**config.mk**
```make
export PLATFORM = ihp-sg13g2
export DESIGN_NAME = uart_rx_fifo
export DESIGN_NICKNAME = d
export VERILOG_FILES = /design/src/rtl/uart_pkg.sv /design/src/rtl/sync_fifo.sv /design/src/rtl/uart_rx_fifo.sv
export SDC_FILE = /design/constraint.sdc
export NUM_CORES = 1
export LEC_CHECK = 0
export BUFFER_PORTS_ARGS = -buffer_cell sg13g2_buf_2
export CAP_MARGIN = 20
export CORE_AREA = 30 30 233 236
export DETAILED_ROUTE_END_ITERATION = 10
export DIE_AREA = 0 0 263 266
export HOLD_SLACK_MARGIN = 0.05
export PLACE_DENSITY = 0.58
export SLEW_MARGIN = 20
export SYNTH_ARGS = -nofsm -noshare
export SYNTH_HDL_FRONTEND = slang
export SYNTH_SLANG_ARGS = --single-unit
```
**constraint.sdc**
```tcl
create_clock -name clk -period 2.4 [get_ports clk]
set_clock_uncertainty 0.2 [all_clocks]
set_input_delay 0.36 -clock clk [delete_from_list [all_inputs] [get_ports clk]]
set_output_delay 0.36 -clock clk [all_outputs]
set_load 0.02 [all_outputs]
```
**src/rtl/uart_pkg.sv**
```systemverilog
// Shared UART definitions: data width, receive-side FSM states and the bit
// positions of the {frame, parity} error flags.
package uart_pkg;

    localparam int UART_DATA_W = 9;

    typedef enum logic [1:0] {
        IDLE    = 2'd0,
        CAPTURE = 2'd1,
        ACK     = 2'd2
    } rx_state_t;

    localparam int ERR_FRAME_BIT  = 1;
    localparam int ERR_PARITY_BIT = 0;

endpackage

```
**src/rtl/sync_fifo.sv**
```systemverilog
// Single-clock first-word fall-through FIFO. The head is forced to zero while
// empty so the read port has a defined value without resetting storage.
module sync_fifo #(
    parameter int WIDTH      = 9,
    parameter int DEPTH_LOG2 = 4
) (
    input  logic                  clk,
    input  logic                  rst,
    input  logic                  push,
    input  logic [WIDTH-1:0]      push_data,
    input  logic                  pop,
    output logic [WIDTH-1:0]      pop_data,
    output logic                  empty,
    output logic                  full,
    output logic [DEPTH_LOG2:0]   count
);

    localparam int DEPTH = 1 << DEPTH_LOG2;
    localparam logic [DEPTH_LOG2:0] FULL_CNT = {1'b1, {DEPTH_LOG2{1'b0}}};

    logic [WIDTH-1:0]      mem [DEPTH];
    logic [DEPTH_LOG2-1:0] wr_ptr;
    logic [DEPTH_LOG2-1:0] rd_ptr;
    logic                  do_push;
    logic                  do_pop;

    assign empty = (count == '0);
    assign full  = (count == FULL_CNT);

    // A pop frees the slot the same push needs, so a full FIFO still accepts it.
    assign do_pop  = pop && !empty;
    assign do_push = push && (!full || do_pop);

    always_ff @(posedge clk) begin
        if (do_push) begin
            mem[wr_ptr] <= push_data;
        end
    end

    always_ff @(posedge clk or posedge rst) begin
        if (rst) begin
            wr_ptr <= '0;
            rd_ptr <= '0;
            count  <= '0;
        end else begin
            if (do_push) begin
                wr_ptr <= wr_ptr + DEPTH_LOG2'(1);
            end
            if (do_pop) begin
                rd_ptr <= rd_ptr + DEPTH_LOG2'(1);
            end
            case ({do_push, do_pop})
                2'b10:   count <= count + (DEPTH_LOG2+1)'(1);
                2'b01:   count <= count - (DEPTH_LOG2+1)'(1);
                default: count <= count;
            endcase
        end
    end

    assign pop_data = empty ? '0 : mem[rd_ptr];

endmodule

```
**src/rtl/uart_rx_fifo.sv**
```systemverilog
// Drains uart_rx through its charreceived/rd handshake into a host-side FIFO.
// Define UART_RX_FIFO_ERRFLAG_EN to store frame/parity flags with each entry.
module uart_rx_fifo
    import uart_pkg::*;
#(
    parameter int DEPTH_LOG2 = 4,
    parameter int WIDTH      = UART_DATA_W
) (
    input  logic                  clk,
    input  logic                  rst,
    input  logic [WIDTH-1:0]      rx_data,
    input  logic                  rx_charreceived,
    input  logic                  rx_frameerror,
    input  logic                  rx_parityerror,
    output logic                  rx_rd,
    output logic [WIDTH-1:0]      data_out,
    output logic [1:0]            data_err,
    input  logic                  rd,
    output logic                  empty,
    output logic                  full,
    output logic [DEPTH_LOG2:0]   count,
    output logic                  overrun,
    input  logic                  clr_ovr
);

`ifdef UART_RX_FIFO_ERRFLAG_EN
    localparam int ENTRY_W = WIDTH + 2;
`else
    localparam int ENTRY_W = WIDTH;
`endif

    rx_state_t          state;
    rx_state_t          next_state;
    logic               cs1;
    logic               cs2;
    logic               ack_hold;
    logic               cap_push;
    logic               drop;
    logic [ENTRY_W-1:0] push_entry;
    logic [ENTRY_W-1:0] head_entry;

    // charreceived comes from a possibly divided clock domain.
    always_ff @(posedge clk or posedge rst) begin
        if (rst) begin
            cs1 <= 1'b0;
            cs2 <= 1'b0;
        end else begin
            cs1 <= rx_charreceived;
            cs2 <= cs1;
        end
    end

    always_ff @(posedge clk or posedge rst) begin
        if (rst) begin
            state    <= IDLE;
            ack_hold <= 1'b0;
        end else begin
            state    <= next_state;
            ack_hold <= (state == ACK);
        end
    end

    // ack_hold keeps rd up for at least two cycles even if cs2 fell early.
    always_comb begin
        next_state = state;
        case (state)
            IDLE:    if (cs2) next_state = CAPTURE;
            CAPTURE: next_state = ACK;
            ACK:     if (ack_hold && !cs2) next_state = IDLE;
            default: next_state = IDLE;
        endcase
    end

    always_comb begin
        cap_push = 1'b0;
        rx_rd    = 1'b0;
        case (state)
            CAPTURE: cap_push = 1'b1;
            ACK:     rx_rd    = 1'b1;
            default: ;
        endcase
    end

    // A character is lost only when full and the host is not popping this cycle.
    assign drop = cap_push && full && !rd;

    always_ff @(posedge clk or posedge rst) begin
        if (rst) begin
            overrun <= 1'b0;
        end else if (drop) begin
            overrun <= 1'b1;
        end else if (clr_ovr) begin
            overrun <= 1'b0;
        end
    end

`ifdef UART_RX_FIFO_ERRFLAG_EN
    always_comb begin
        push_entry                         = {2'b00, rx_data};
        push_entry[WIDTH + ERR_FRAME_BIT]  = rx_frameerror;
        push_entry[WIDTH + ERR_PARITY_BIT] = rx_parityerror;
    end

    assign data_out = head_entry[WIDTH-1:0];
    assign data_err = head_entry[WIDTH+1:WIDTH];
`else
    logic unused_err;

    assign unused_err = rx_frameerror ^ rx_parityerror;
    assign push_entry = rx_data;
    assign data_out   = head_entry;
    assign data_err   = 2'b00;
`endif

    sync_fifo #(
        .WIDTH      (ENTRY_W),
        .DEPTH_LOG2 (DEPTH_LOG2)
    ) u_fifo (
        .clk       (clk),
        .rst       (rst),
        .push      (cap_push),
        .push_data (push_entry),
        .pop       (rd),
        .pop_data  (head_entry),
        .empty     (empty),
        .full      (full),
        .count     (count)
    );

endmodule
```
==> summary.md, run 1 <==
| Metric | Value |
|---|---|
| Crit path time final | 2.22 ns |
| PnR worst setup slack | 0.178 ns |
| Skew-Pair Late Insertion Delay | 0.37 ns |
| Synth Register Bits | 163 |
| Setup TNS | 0 ns |
| Synth top area share | 56.4% |
| Max-Slew Margin vs Limit | 81.9% |
| Cell mode on critical path | buf_2 |
| DP Worst Slack | 0.462 ns |
| I/O pins | 36 |
| Slowest stage cell, crit path | mux4_1 |
| Static leakage | 1650 nW |
| Overall Power | 11.3 mW |
| Final setup violation count | 0 |
| Worst-Margin Slew | 0.454 ns |
| Tot GR Track Use | 4.89% |
| Critical path arrival | 1.66 ns |
| CP Cell Sequence | buf_2 > buf_2 > mux4_1 > mux2_1 > nor2_1 > a21oi_1 > nor2b_1 > buf_2 |
| DRT iter0 DRCs | 157 |
| Longest Clk Path Bufs | 3 |
| Drt wl/cell | 32.2 µm |
| Highest Clock Rate | 450 MHz |
| Die ar. | 70000 µm² |
| Netlist Area Pre-Place | 14200 µm² |
| Post-synth top cells | 163 x dfrbpq_1, 154 x mux2_1, 36 x mux4_1 |
| Core ar. | 41300 µm² |
| Finished Core Util | 40.8% |
| Worst-path fanout max | 8 |
| Vias | 4574 |
| Worst reg-to-reg path cell count | 6 |
| N_diodes | 0 |
| Netlist cell types | 30 |
| First-pass GRT wire length | 38100 µm |
| CTS clock-pin slew for the worst setup and hold paths | 0.03 ns |
| Final ANT Viol Nets | 0 |
| P&R area growth vs syn | 19.1% |
| Fillcell total | 2417 |
| Maxcap violations | 0 |
| Status | finished with violations |
| Total gr overflow | 0 |
| Peak supply drop | 0.00988 V |
| Initial core utilization | 34.3% |
| Startpoint Class | flop |
| # port buffers | 31 |
| Clock power frac | 25.6% |
| Die Width | 263 µm |
| Failing checks | fanout limit |
| Ys Warns | 1 |
| Largest stage delay, worst path | 0.28 ns |
| Final hold viol count | 0 |
| Avg Cell Area, Syn | 26.2 µm² |
| Dominant cell type by area after synthesis | dfrbpq_1 |
| Inserted Clock Buffers | 49 |
| HP Class | flop to flop |
| Routed vias/inst | 5.87 |
| Root buf cell | buf_8 |
| DPL Wire Length | 18300 µm |
| Pins Over Slew Limit | 0 |
| Predominant post-synthesis flop cell | dfrbpq_1 |
| Routability cong. | 0.502 |
| Area contributors post-synth | dfrbpq_1 56%, mux2_1 20%, mux4_1 9.7% |
| Sw frac | 21.8% |
| Worst Hold Depth | 2 |
| Metal2 WL | 13600 µm |
| Largest net degree at the start of global routing | 17 |
| Crit. End Element | output pin |
| Metal3 Wirelength | 11300 µm |
| Post-Synthesis Cells | 541 |
| Most frequent cell after synthesis | dfrbpq_1 |
| RSZ-0062 raised after global routing | false |
| Metal4 wire length | 216 µm |
| Internal cell power | 8.84 mW |
| # rows | 54 |
| DRT Pass-1 Iters | 4 |
| Critical Path RT | 1.84 ns |
| Die Height | 266 µm |
| Critical path class | flop to output pin |
| Power Density | 670 nW/µm² |
| Vias in the first global route | 5052 |
| Sink Count | 163 |
| Tap cells | 0 |
| Post CTS Setup Buffer Count | 0 |
| Final Cycle Share | 92.6% |
| Seq pwr share | 49.5% |
| Combinational Power Share | 24.9% |
| Layout cell share with drive strength beyond 1 | 13.9% |
| NetSw | 2.47 mW |
| Final net count | 794 |
| Initial antenna violation count | 0 |
| Post-synthesis sequential area ratio | 56.4% |
| Max H-tree Level | 5 |
| Routed WL | 25100 µm |
| CTS tree | done |
| # DRC | 0 |
| Max-fanout violation count | 1 |
==> cells in the final DEF, fill, tap and decap left out, types with 10 or more instances in the layout <==
cell type and count:
buf_2 47, nor2b_1 15, nor2_1 12, buf_1 45, mux4_1 36, buf_8 35, xnor2_1 10, tiehi 144
nand2_1 15, inv_1 11, a21oi_1 12, o21ai_1 12, dfrbpq_1 161, mux2_1 154, buf_16 16
==> area by class of cell <==
class	count	area, µm²	area share [%]
repair buffers	102	929	5.51
inverters	8	43.5	0.258
clock buffers	49	1500	8.92
tie cells	146	1060	6.28
multi-input cells	308	5330	31.6
flip-flops and latches	163	7990	47.4
clock inverters	3	16.3	0.0968
==> cells by family after synthesis <==
logic type / count (synthesis) / share of synthesized area, %
mux: 190 / 29.4
buf+inv: 68 / 5.97
compound gates: 27 / 1.78
simple gates: 79 / 5.16
flops: 163 / 56.4
xor+xnor: 12 / 1.23
other cells: 2 / 0.102
==> worst paths after layout <==
path	start	endpoint	slack (ns)
worst max-delay path	u_fifo.rd_ptr[1]$_DFFE_PP0P_	data_out[3]	0.18
worst min-delay path	cs2$_DFF_PP0_	state[0]$_DFFE_PP0P_	0.06
worst max register to register	u_fifo.count[1]$_DFFE_PP0P_	u_fifo.mem[3][0]$_DFFE_PP_	0.54
worst min register to register	cs2$_DFF_PP0_	state[0]$_DFFE_PP0P_	0.06
max in group asynchronous	rst	state[1]$_DFFE_PP0P_	1.61
min in group asynchronous	rst	u_fifo.count[2]$_DFFE_PP0P_	0.09
==> flip-flops by register name, indices dropped and copies added (netlist names) <==
name           flops
overrun            1
state              2
u_fifo.rd_ptr      4
u_fifo.mem       144
ack_hold           1
cs1                1
u_fifo.count       5
u_fifo.wr_ptr      4
cs2                1
==> per-layer routing <==
metal	share of wire (%)	global-route usage, %	vias to the layer above
Metal5	0	0	-
Metal4	0.86	0	0
Metal3	45	7.96	48
Metal2	54	12.0	2103
Metal1	-	-	2423
==> metrics by stage <==
| stage | instance area (µm²) | instances | hold WS (ns) |
|---|---|---|---|
| 3_5_place_dp | 15200 | 720 | -0.0132 |
| 3_3_place_gp | 15200 | 720 | -0.0132 |
| 4_1_cts | 16900 | 779 | 0.0558 |
| 2_1_floorplan | 15200 | 685 | -0.0164 |
| 6_report | 16900 | 779 | 0.0609 |
| 5_1_grt | 16900 | 779 | 0.0738 |
==> critical path: cells and delay by family, from the launching register on <==
family / cells / cell delay, ns
AOI/OAI and AO/OA: 1 / 0.05
muxes: 2 / 0.40
DFF: 1 / 0.18
buffers and inverters: 3 / 0.51
and+or+nand+nor: 2 / 0.15
==> power groups by stage <==
| stage | clock [mW] | sequential, mW | combinational (mW) |
|---|---|---|---|
| after global routing | 3.04 | 5.70 | 3.06 |
| after global placement | 0 | 5.58 | 2.80 |
| after detailed placement | 0 | 5.64 | 2.84 |
| after floorplan | 0 | 5.42 | 2.33 |
| after CTS | 2.91 | 5.61 | 2.86 |
| final | 2.89 | 5.60 | 2.81 |
==> timing repair <==
item	in CTS	in global routing
resized for setup	0	3
setup endpoints to repair	0	7
hold buffers	7	0
hold endpoints to repair	9	0
Power figures use the tool's default switching activity.
==> inputs of run 2 (changes only) <==
- ABC_AREA: unset -> 1
==> run 2 against run 1 <==
  * The run still ends with fanout limit unresolved
  * Critical path depth is the same
  * Synthesized area about the same
  * Core utilization grew 0.57 points
  * Largest cell class unchanged
==> summary.md, run 2 <==
| Metric | Value |
|---|---|
| Startpoint Class | flop (unchanged) |
| Most frequent cell after synthesis | nand2_1 (was dfrbpq_1) |
| Drt wl/cell | 24.0 µm (was 32.2 µm) |
| First-pass GRT wire length | 42200 µm (was 38100 µm) |
| # port buffers | 31 (unchanged) |
| Final setup violation count | 0 (unchanged) |
| Critical path arrival | 1.65 ns (was 1.66 ns) |
| Post-synth top cells | 191 x nand2_1, 163 x dfrbpq_1, 147 x o21ai_1 (was 163 x dfrbpq_1, 154 x mux2_1, 36 x mux4_1) |
| Core ar. | 41300 µm² (unchanged) |
| # DRC | 0 (unchanged) |
| Post-Synthesis Cells | 859 (was 541) |
| Routability cong. | 0.533 (was 0.502) |
| Longest Clk Path Bufs | 3 (unchanged) |
| Die Width | 263 µm (unchanged) |
| Max-fanout violation count | 1 (unchanged) |
| Final hold viol count | 0 (unchanged) |
| CTS clock-pin slew for the worst setup and hold paths | 0.02 ns (was 0.03 ns) |
| Inserted Clock Buffers | 49 (unchanged) |
| Final Cycle Share | 92.3% (was 92.6%) |
| Max H-tree Level | 5 (unchanged) |
| Power Density | 673 nW/µm² (was 670 nW/µm²) |
| Synth Register Bits | 163 (unchanged) |
| Root buf cell | buf_8 (unchanged) |
| Worst-path fanout max | 7 (was 8) |
| Max-Slew Margin vs Limit | 88.8% (was 81.9%) |
| Netlist Area Pre-Place | 14200 µm² (about the same) |
| Crit. End Element | output pin (unchanged) |
| Die Height | 266 µm (unchanged) |
| Setup TNS | 0 ns (unchanged) |
| Worst-Margin Slew | 0.281 ns (was 0.454 ns) |
| Final net count | 1134 (was 794) |
| Register area | 7990 µm² (about the same) |
| Vias | 6088 (was 4574) |
| HP Class | flop to flop (unchanged) |
| Dominant cell type by area after synthesis | dfrbpq_1 (unchanged) |
| Most frequent cells in the layout | 191 x nand2_1, 162 x dfrbpq_1, 147 x o21ai_1 (was 161 x dfrbpq_1, 154 x mux2_1, 144 x tiehi) |
| Ys Warns | 1 (unchanged) |
| Area contributors post-synth | dfrbpq_1 56%, nand2_1 9.8%, o21ai_1 9.4% (was dfrbpq_1 56%, mux2_1 20%, mux4_1 9.7%) |
| Highest Clock Rate | 452 MHz (was 450 MHz) |
| Sink Count | 163 (unchanged) |
| Pins Over Slew Limit | 0 (unchanged) |
| Routed WL | 26900 µm (was 25100 µm) |
| Synth top area share | 56.4% (about the same) |
| Tot GR Track Use | 5.21% (was 4.89%) |
| DRT Pass-1 Iters | 4 (unchanged) |
| Routed vias/inst | 5.44 (was 5.87) |
| Skew-Pair Late Insertion Delay | 0.37 ns (about the same) |
| Final ANT Viol Nets | 0 (unchanged) |
| Peak supply drop | 0.0148 V (was 0.00988 V) |
| N_diodes | 0 (unchanged) |
| Avg Cell Area, Syn | 16.5 µm² (was 26.2 µm²) |
| # rows | 54 (unchanged) |
| Tap cells | 0 (unchanged) |
| Area occupied by multi-input gates | 5230 µm² (was 5330 µm²) |
| Predominant post-synthesis flop cell | dfrbpq_1 (unchanged) |
| Crit path time final | 2.21 ns (was 2.22 ns) |
| Total gr overflow | 0 (unchanged) |
| Vias in the first global route | 6487 (was 5052) |
| Max reg flops | 144 (unchanged) |
| Critical Path RT | 1.84 ns (about the same) |
| Initial antenna violation count | 0 (unchanged) |
| P&R area growth vs syn | 20.8% (was 19.1%) |
| Maxcap violations | 0 (unchanged) |
| Failing checks | fanout limit (unchanged) |
| R2r setup slk | 0.60 ns (was 0.54 ns) |
| Die ar. | 70000 µm² (unchanged) |
| Static leakage | 1600 nW (was 1650 nW) |
| Worst Hold Depth | 1 (was 2) |
| Critical path class | flop to output pin (unchanged) |
| Largest regs | u_fifo.mem: 144 flops, u_fifo.count: 5 flops (unchanged) |
| Commonest non-fill, non-tap cell in the layout | nand2_1 (was dfrbpq_1) |
| Most flop-heavy register | u_fifo.mem (unchanged) |
| Initial core utilization | 34.2% (was 34.3%) |
| Layout cell share with drive strength beyond 1 | 9.92% (was 13.9%) |
| I/O pins | 36 (unchanged) |
| RSZ-0062 raised after global routing | false (unchanged) |
| DRT iter0 DRCs | 211 (was 157) |
| Finished Core Util | 41.4% (was 40.8%) |
| DPL Wire Length | 20300 µm (was 18300 µm) |
| Netlist cell types | 29 (was 30) |
| Status | finished with violations (unchanged) |
| Largest net degree at the start of global routing | 17 (unchanged) |
| Post-synthesis sequential area ratio | 56.4% (about the same) |
| Worst reg-to-reg path cell count | 8 (was 6) |
| CTS tree | done (unchanged) |
| Fillcell total | 2583 (was 2417) |
## run 2: final timing paths
kind / start / to
max: u_fifo.rd_ptr[1]$_DFFE_PP0P_ / data_out[5]
min: state[1]$_DFFE_PP0P_ / state[0]$_DFFE_PP0P_
max reg2reg: u_fifo.count[0]$_DFFE_PP0P_ / u_fifo.mem[7][0]$_DFFE_PP_
min reg2reg: state[1]$_DFFE_PP0P_ / state[0]$_DFFE_PP0P_
max in group asynchronous: rst / u_fifo.wr_ptr[1]$_DFFE_PP0P_
min in group asynchronous: rst / cs2$_DFF_PP0_
## run 2: layout make-up
type	instances	area share, %
flip-flops and latches	163	46.7
multi-input cells	596	30.6
clock buffers	49	8.79
repair buffers	132	6.64
tie cells	146	6.20
inverters	30	0.997
clock inverters	3	0.0955
## run 2: report_power, final
part           switching, mW  internal, mW
clock                  0.892          1.98
sequential             0.436          5.38
combinational           1.67          1.14
total                   3.00          8.50
## run 2: metal layers
metal / share of wire [%] / routed length (µm) / vias up / GRT usage [%]
Metal5: 0 / 0 / - / 0
Metal1: - / - / 3362 / -
Metal2: 51 / 13800 / 2684 / 11.7
Metal4: 0.48 / 128 / 0 / 0
Metal3: 48 / 12900 / 42 / 9.31
## run 2: logic make-up after synthesis
kind of cell / after synthesis / synth area share [%]
AO/OA/AOI/OAI: 199 / 13.1
XOR/XNOR: 11 / 1.13
AND/OR/NAND/NOR: 385 / 22.5
buffers and inverters: 98 / 6.64
multiplexers: 1 / 0.128
other: 2 / 0.103
flip-flops: 163 / 56.4
## run 2: worst max-delay path, cell delays in order, from the launching register on
cell	delay [ns]
dfrbpq_1	0.18
inv_1	0.13
buf_2	0.18
buf_1	0.22
nand3_1	0.13
nand3_1	0.06
nand3_1	0.09
a21oi_1	0.14
buf_2	0.14
## run 2: stage by stage
step / setup WS [ns] / total power [mW] / hold slack, ns / std cells / cell area (µm²)
final: 0.185 / 11.5 / 0.0683 / 1119 / 17100
after global routing: 0.0296 / 12.2 / 0.0539 / 1119 / 17100
after CTS: 0.0178 / 11.6 / 0.0700 / 1116 / 17100
after detailed placement: 0.290 / 8.64 / -0.0158 / 1053 / 15400
after global placement: 0.279 / 8.58 / -0.0130 / 1053 / 15400
after floorplan: 0.898 / 7.70 / -0.0164 / 1003 / 15200
## run 2: what timing repair did
item | 4_1_cts | 5_1_grt
setup endpoints to repair | 9 | 9
resized for setup | 3 | 8
hold endpoints to repair | 19 | 0
pin swaps | 0 | 1
hold buffers | 11 | 0
setup buffers | 0 | 3
==> inputs of run 3 (changes only) <==
--- a/config.mk
+++ b/config.mk
@@ -15,2 +15,4 @@
 export PLACE_DENSITY = 0.58
+export REMOVE_ABC_BUFFERS = 1
+export SKIP_LAST_GASP = 1
 export SLEW_MARGIN = 20
--- a/constraint.sdc
+++ b/constraint.sdc
@@ -4,2 +4,2 @@
 set_output_delay 0.36 -clock clk [all_outputs]
-set_load 0.02 [all_outputs]
+set_load 0.05 [all_outputs]
==> run 3 against run 2 <==
  * The flow still finishes with violations (fanout limit)
  * Sequential power is essentially flat
  * Sequential share of layout area shrank 0.079 points
  * Via count grew 4.3%
  * Fmax shrank 1.8%
  * Global-route usage grew 0.19 points
  * Clock power is essentially flat
  * Core utilization grew 0.070 points
  * Critical path depth grew 1
  * Sequential cell count is the same
  * Highest routed layer is now Metal5
==> summary.md, run 3 (synthesis results as in run 2) <==
| Metric | Value |
|---|---|
| Critical Path RT | 1.84 ns (about the same) |
| Seq pwr share | 49.5% (was 50.6%) |
| Sw frac | 27.4% (was 26.1%) |
| Failing checks | fanout limit (unchanged) |
| Internal cell power | 8.54 mW (was 8.50 mW) |
| DRT Pass-1 Iters | 6 (was 4) |
| Pins Over Slew Limit | 0 (unchanged) |
| Peak supply drop | 0.0182 V (was 0.0148 V) |
| Crit path time final | 2.25 ns (was 2.21 ns) |
| Max-fanout violation count | 1 (unchanged) |
| Startpoint Class | flop (unchanged) |
| Layout cell share with drive strength beyond 1 | 9.80% (was 9.92%) |
| Longest Clk Path Bufs | 3 (unchanged) |
| Commonest non-fill, non-tap cell in the layout | nand2_1 (unchanged) |
| Critical path class | flop to output pin (unchanged) |
| CTS clock-pin slew for the worst setup and hold paths | 0.03 ns (was 0.02 ns) |
| Vias | 6351 (was 6088) |
| I/O pins | 36 (unchanged) |
| Most flop-heavy register | u_fifo.mem (unchanged) |
| HP Class | input pin to flop (was flop to flop) |
| PnR worst setup slack | 0.145 ns (was 0.185 ns) |
| P&R area growth vs syn | 21.0% (was 20.8%) |
| Max reg flops | 144 (unchanged) |
| Tot GR Track Use | 5.41% (was 5.21%) |
| Worst-path fanout max | 7 (unchanged) |
| Final hold viol count | 0 (unchanged) |
| Highest Clock Rate | 444 MHz (was 452 MHz) |
| Initial core utilization | 34.2% (unchanged) |
| # port buffers | 31 (unchanged) |
| First-pass GRT wire length | 43200 µm (was 42200 µm) |
| Die Height | 266 µm (unchanged) |
| Initial antenna violation count | 0 (unchanged) |
| DRT iter0 DRCs | 273 (was 211) |
| Inserted Clock Buffers | 49 (unchanged) |
| Final setup violation count | 0 (unchanged) |
| Static leakage | 1600 nW (about the same) |
| Most frequent cells in the layout | 191 x nand2_1, 162 x dfrbpq_1, 147 x o21ai_1 (unchanged) |
| Root buf cell | buf_8 (unchanged) |
| Final Cycle Share | 93.9% (was 92.3%) |
| Skew-Pair Late Insertion Delay | 0.38 ns (was 0.37 ns) |
| Total gr overflow | 0 (unchanged) |
| Post-route cell area | 17100 µm² (about the same) |
| Power Density | 687 nW/µm² (was 673 nW/µm²) |
| NetSw | 3.22 mW (was 3.00 mW) |
| Status | finished with violations (unchanged) |
| Sink Count | 163 (unchanged) |
| DPL Wire Length | 21100 µm (was 20300 µm) |
| Die Width | 263 µm (unchanged) |
| Drt wl/cell | 25.0 µm (was 24.0 µm) |
| Setup TNS | 0 ns (unchanged) |
| DP Worst Slack | 0.362 ns (was 0.290 ns) |
| Combinational Power Share | 25.9% (was 24.5%) |
| Largest net degree at the start of global routing | 17 (unchanged) |
| Final ANT Viol Nets | 0 (unchanged) |
| Max H-tree Level | 5 (unchanged) |
| Routability cong. | 0.510 (was 0.533) |
| Clock power frac | 24.5% (was 25.0%) |
| Finished Core Util | 41.4% (about the same) |
| Fillcell total | 2563 (was 2583) |
| Max-Slew Margin vs Limit | 87.6% (was 88.8%) |
| N_diodes | 0 (unchanged) |
| Post CTS Setup Buffer Count | 0 (unchanged) |
| Routed WL | 28000 µm (was 26900 µm) |
| # DRC | 0 (unchanged) |
| Tap cells | 0 (unchanged) |
| Die ar. | 70000 µm² (unchanged) |
| Overall Power | 11.8 mW (was 11.5 mW) |
| Maxcap violations | 0 (unchanged) |
| Worst-Margin Slew | 0.310 ns (was 0.281 ns) |
| Final net count | 1137 (was 1134) |
| # rows | 54 (unchanged) |
| RSZ-0062 raised after global routing | true (was false) |
| Crit. End Element | output pin (unchanged) |
| Critical path arrival | 1.69 ns (was 1.65 ns) |
| Largest regs | u_fifo.mem: 144 flops, u_fifo.count: 5 flops (unchanged) |
| Routed vias/inst | 5.66 (was 5.44) |
| Vias in the first global route | 6469 (was 6487) |
| Core ar. | 41300 µm² (unchanged) |
| Placement Cell Area | 15400 µm² (about the same) |
| CTS tree | done (unchanged) |
[run 3: cell count changes in the layout (fill, tap and decap cells not counted), sizes merged]
cell	previous run	this run
buf	170	175
dlygate4sd3	11	9
[run 3: worst paths after layout]
path,start,depth (start not counted),end,slack (ns)
max,u_fifo.rd_ptr[1]$_DFFE_PP0P_,9,data_out[6],0.15
min,rx_data[8],3,u_fifo.mem[1][8]$_DFFE_PP_,0.07
max reg2reg,u_fifo.count[0]$_DFFE_PP0P_,8,u_fifo.mem[1][5]$_DFFE_PP_,0.63
min reg2reg,state[1]$_DFFE_PP0P_,1,state[0]$_DFFE_PP0P_,0.08
max in group asynchronous,rst,3,u_fifo.wr_ptr[3]$_DFFE_PP0P_,1.55
min in group asynchronous,rst,2,overrun$_DFFE_PP0P_,0.13
[run 3: per-stage QoR]
| stage | hold WS [ns] | cells |
|---|---|---|
| after floorplan | -0.0164 | 935 |
| after global placement | -0.0124 | 1061 |
| after detailed placement | -0.00451 | 1061 |
| after CTS | 0.0621 | 1122 |
| after global routing | 0.0761 | 1122 |
| final | 0.0733 | 1122 |
[run 3: worst max-delay path, stage by stage (launching register included)]
cell and delay (ns):
dfrbpq_1 0.20, inv_1 0.12, nor2_2 0.12, buf_1 0.14, buf_2 0.14, a21oi_1 0.08, nand3_1 0.05, nand3_1 0.18
a21oi_2 0.13, buf_4 0.15
[run 3: area by class of cell]
type	count	area (µm²)	area share [%]
inverter	30	171	0.996
multi-input combinational	596	5230	30.5
tie	146	1060	6.19
clock buffer	49	1500	8.78
sequential	163	7990	46.6
clock inverter	3	16.3	0.0953
timing repair buffer	135	1160	6.80
[run 3: power groups by stage]
stage | combinational (mW) | clock [mW] | sequential (mW)
3_3_place_gp | 2.96 | 0 | 5.84
6_report | 3.05 | 2.89 | 5.83
5_1_grt | 3.43 | 3.03 | 5.92
3_5_place_dp | 3.01 | 0 | 5.86
2_1_floorplan | 1.98 | 0 | 5.82
4_1_cts | 3.04 | 2.92 | 5.83
[run 3: metal layers]
metal / vias up / routed length, µm / global-route usage (%)
Metal1: 3372 / - / -
Metal5: - / 8 / 0
Metal4: 4 / 623 / 0
Metal3: 98 / 13300 / 9.35
Metal2: 2877 / 14100 / 12.6
[run 3: timing repair]
| item | 4_1_cts | 5_1_grt |
|---|---|---|
| pin swaps | 0 | 1 |
| resized for setup | 4 | 12 |
| endpoints found under the setup margin | 6 | 9 |
| endpoints found under the hold margin | 11 | 0 |
| hold buffers | 9 | 0 |
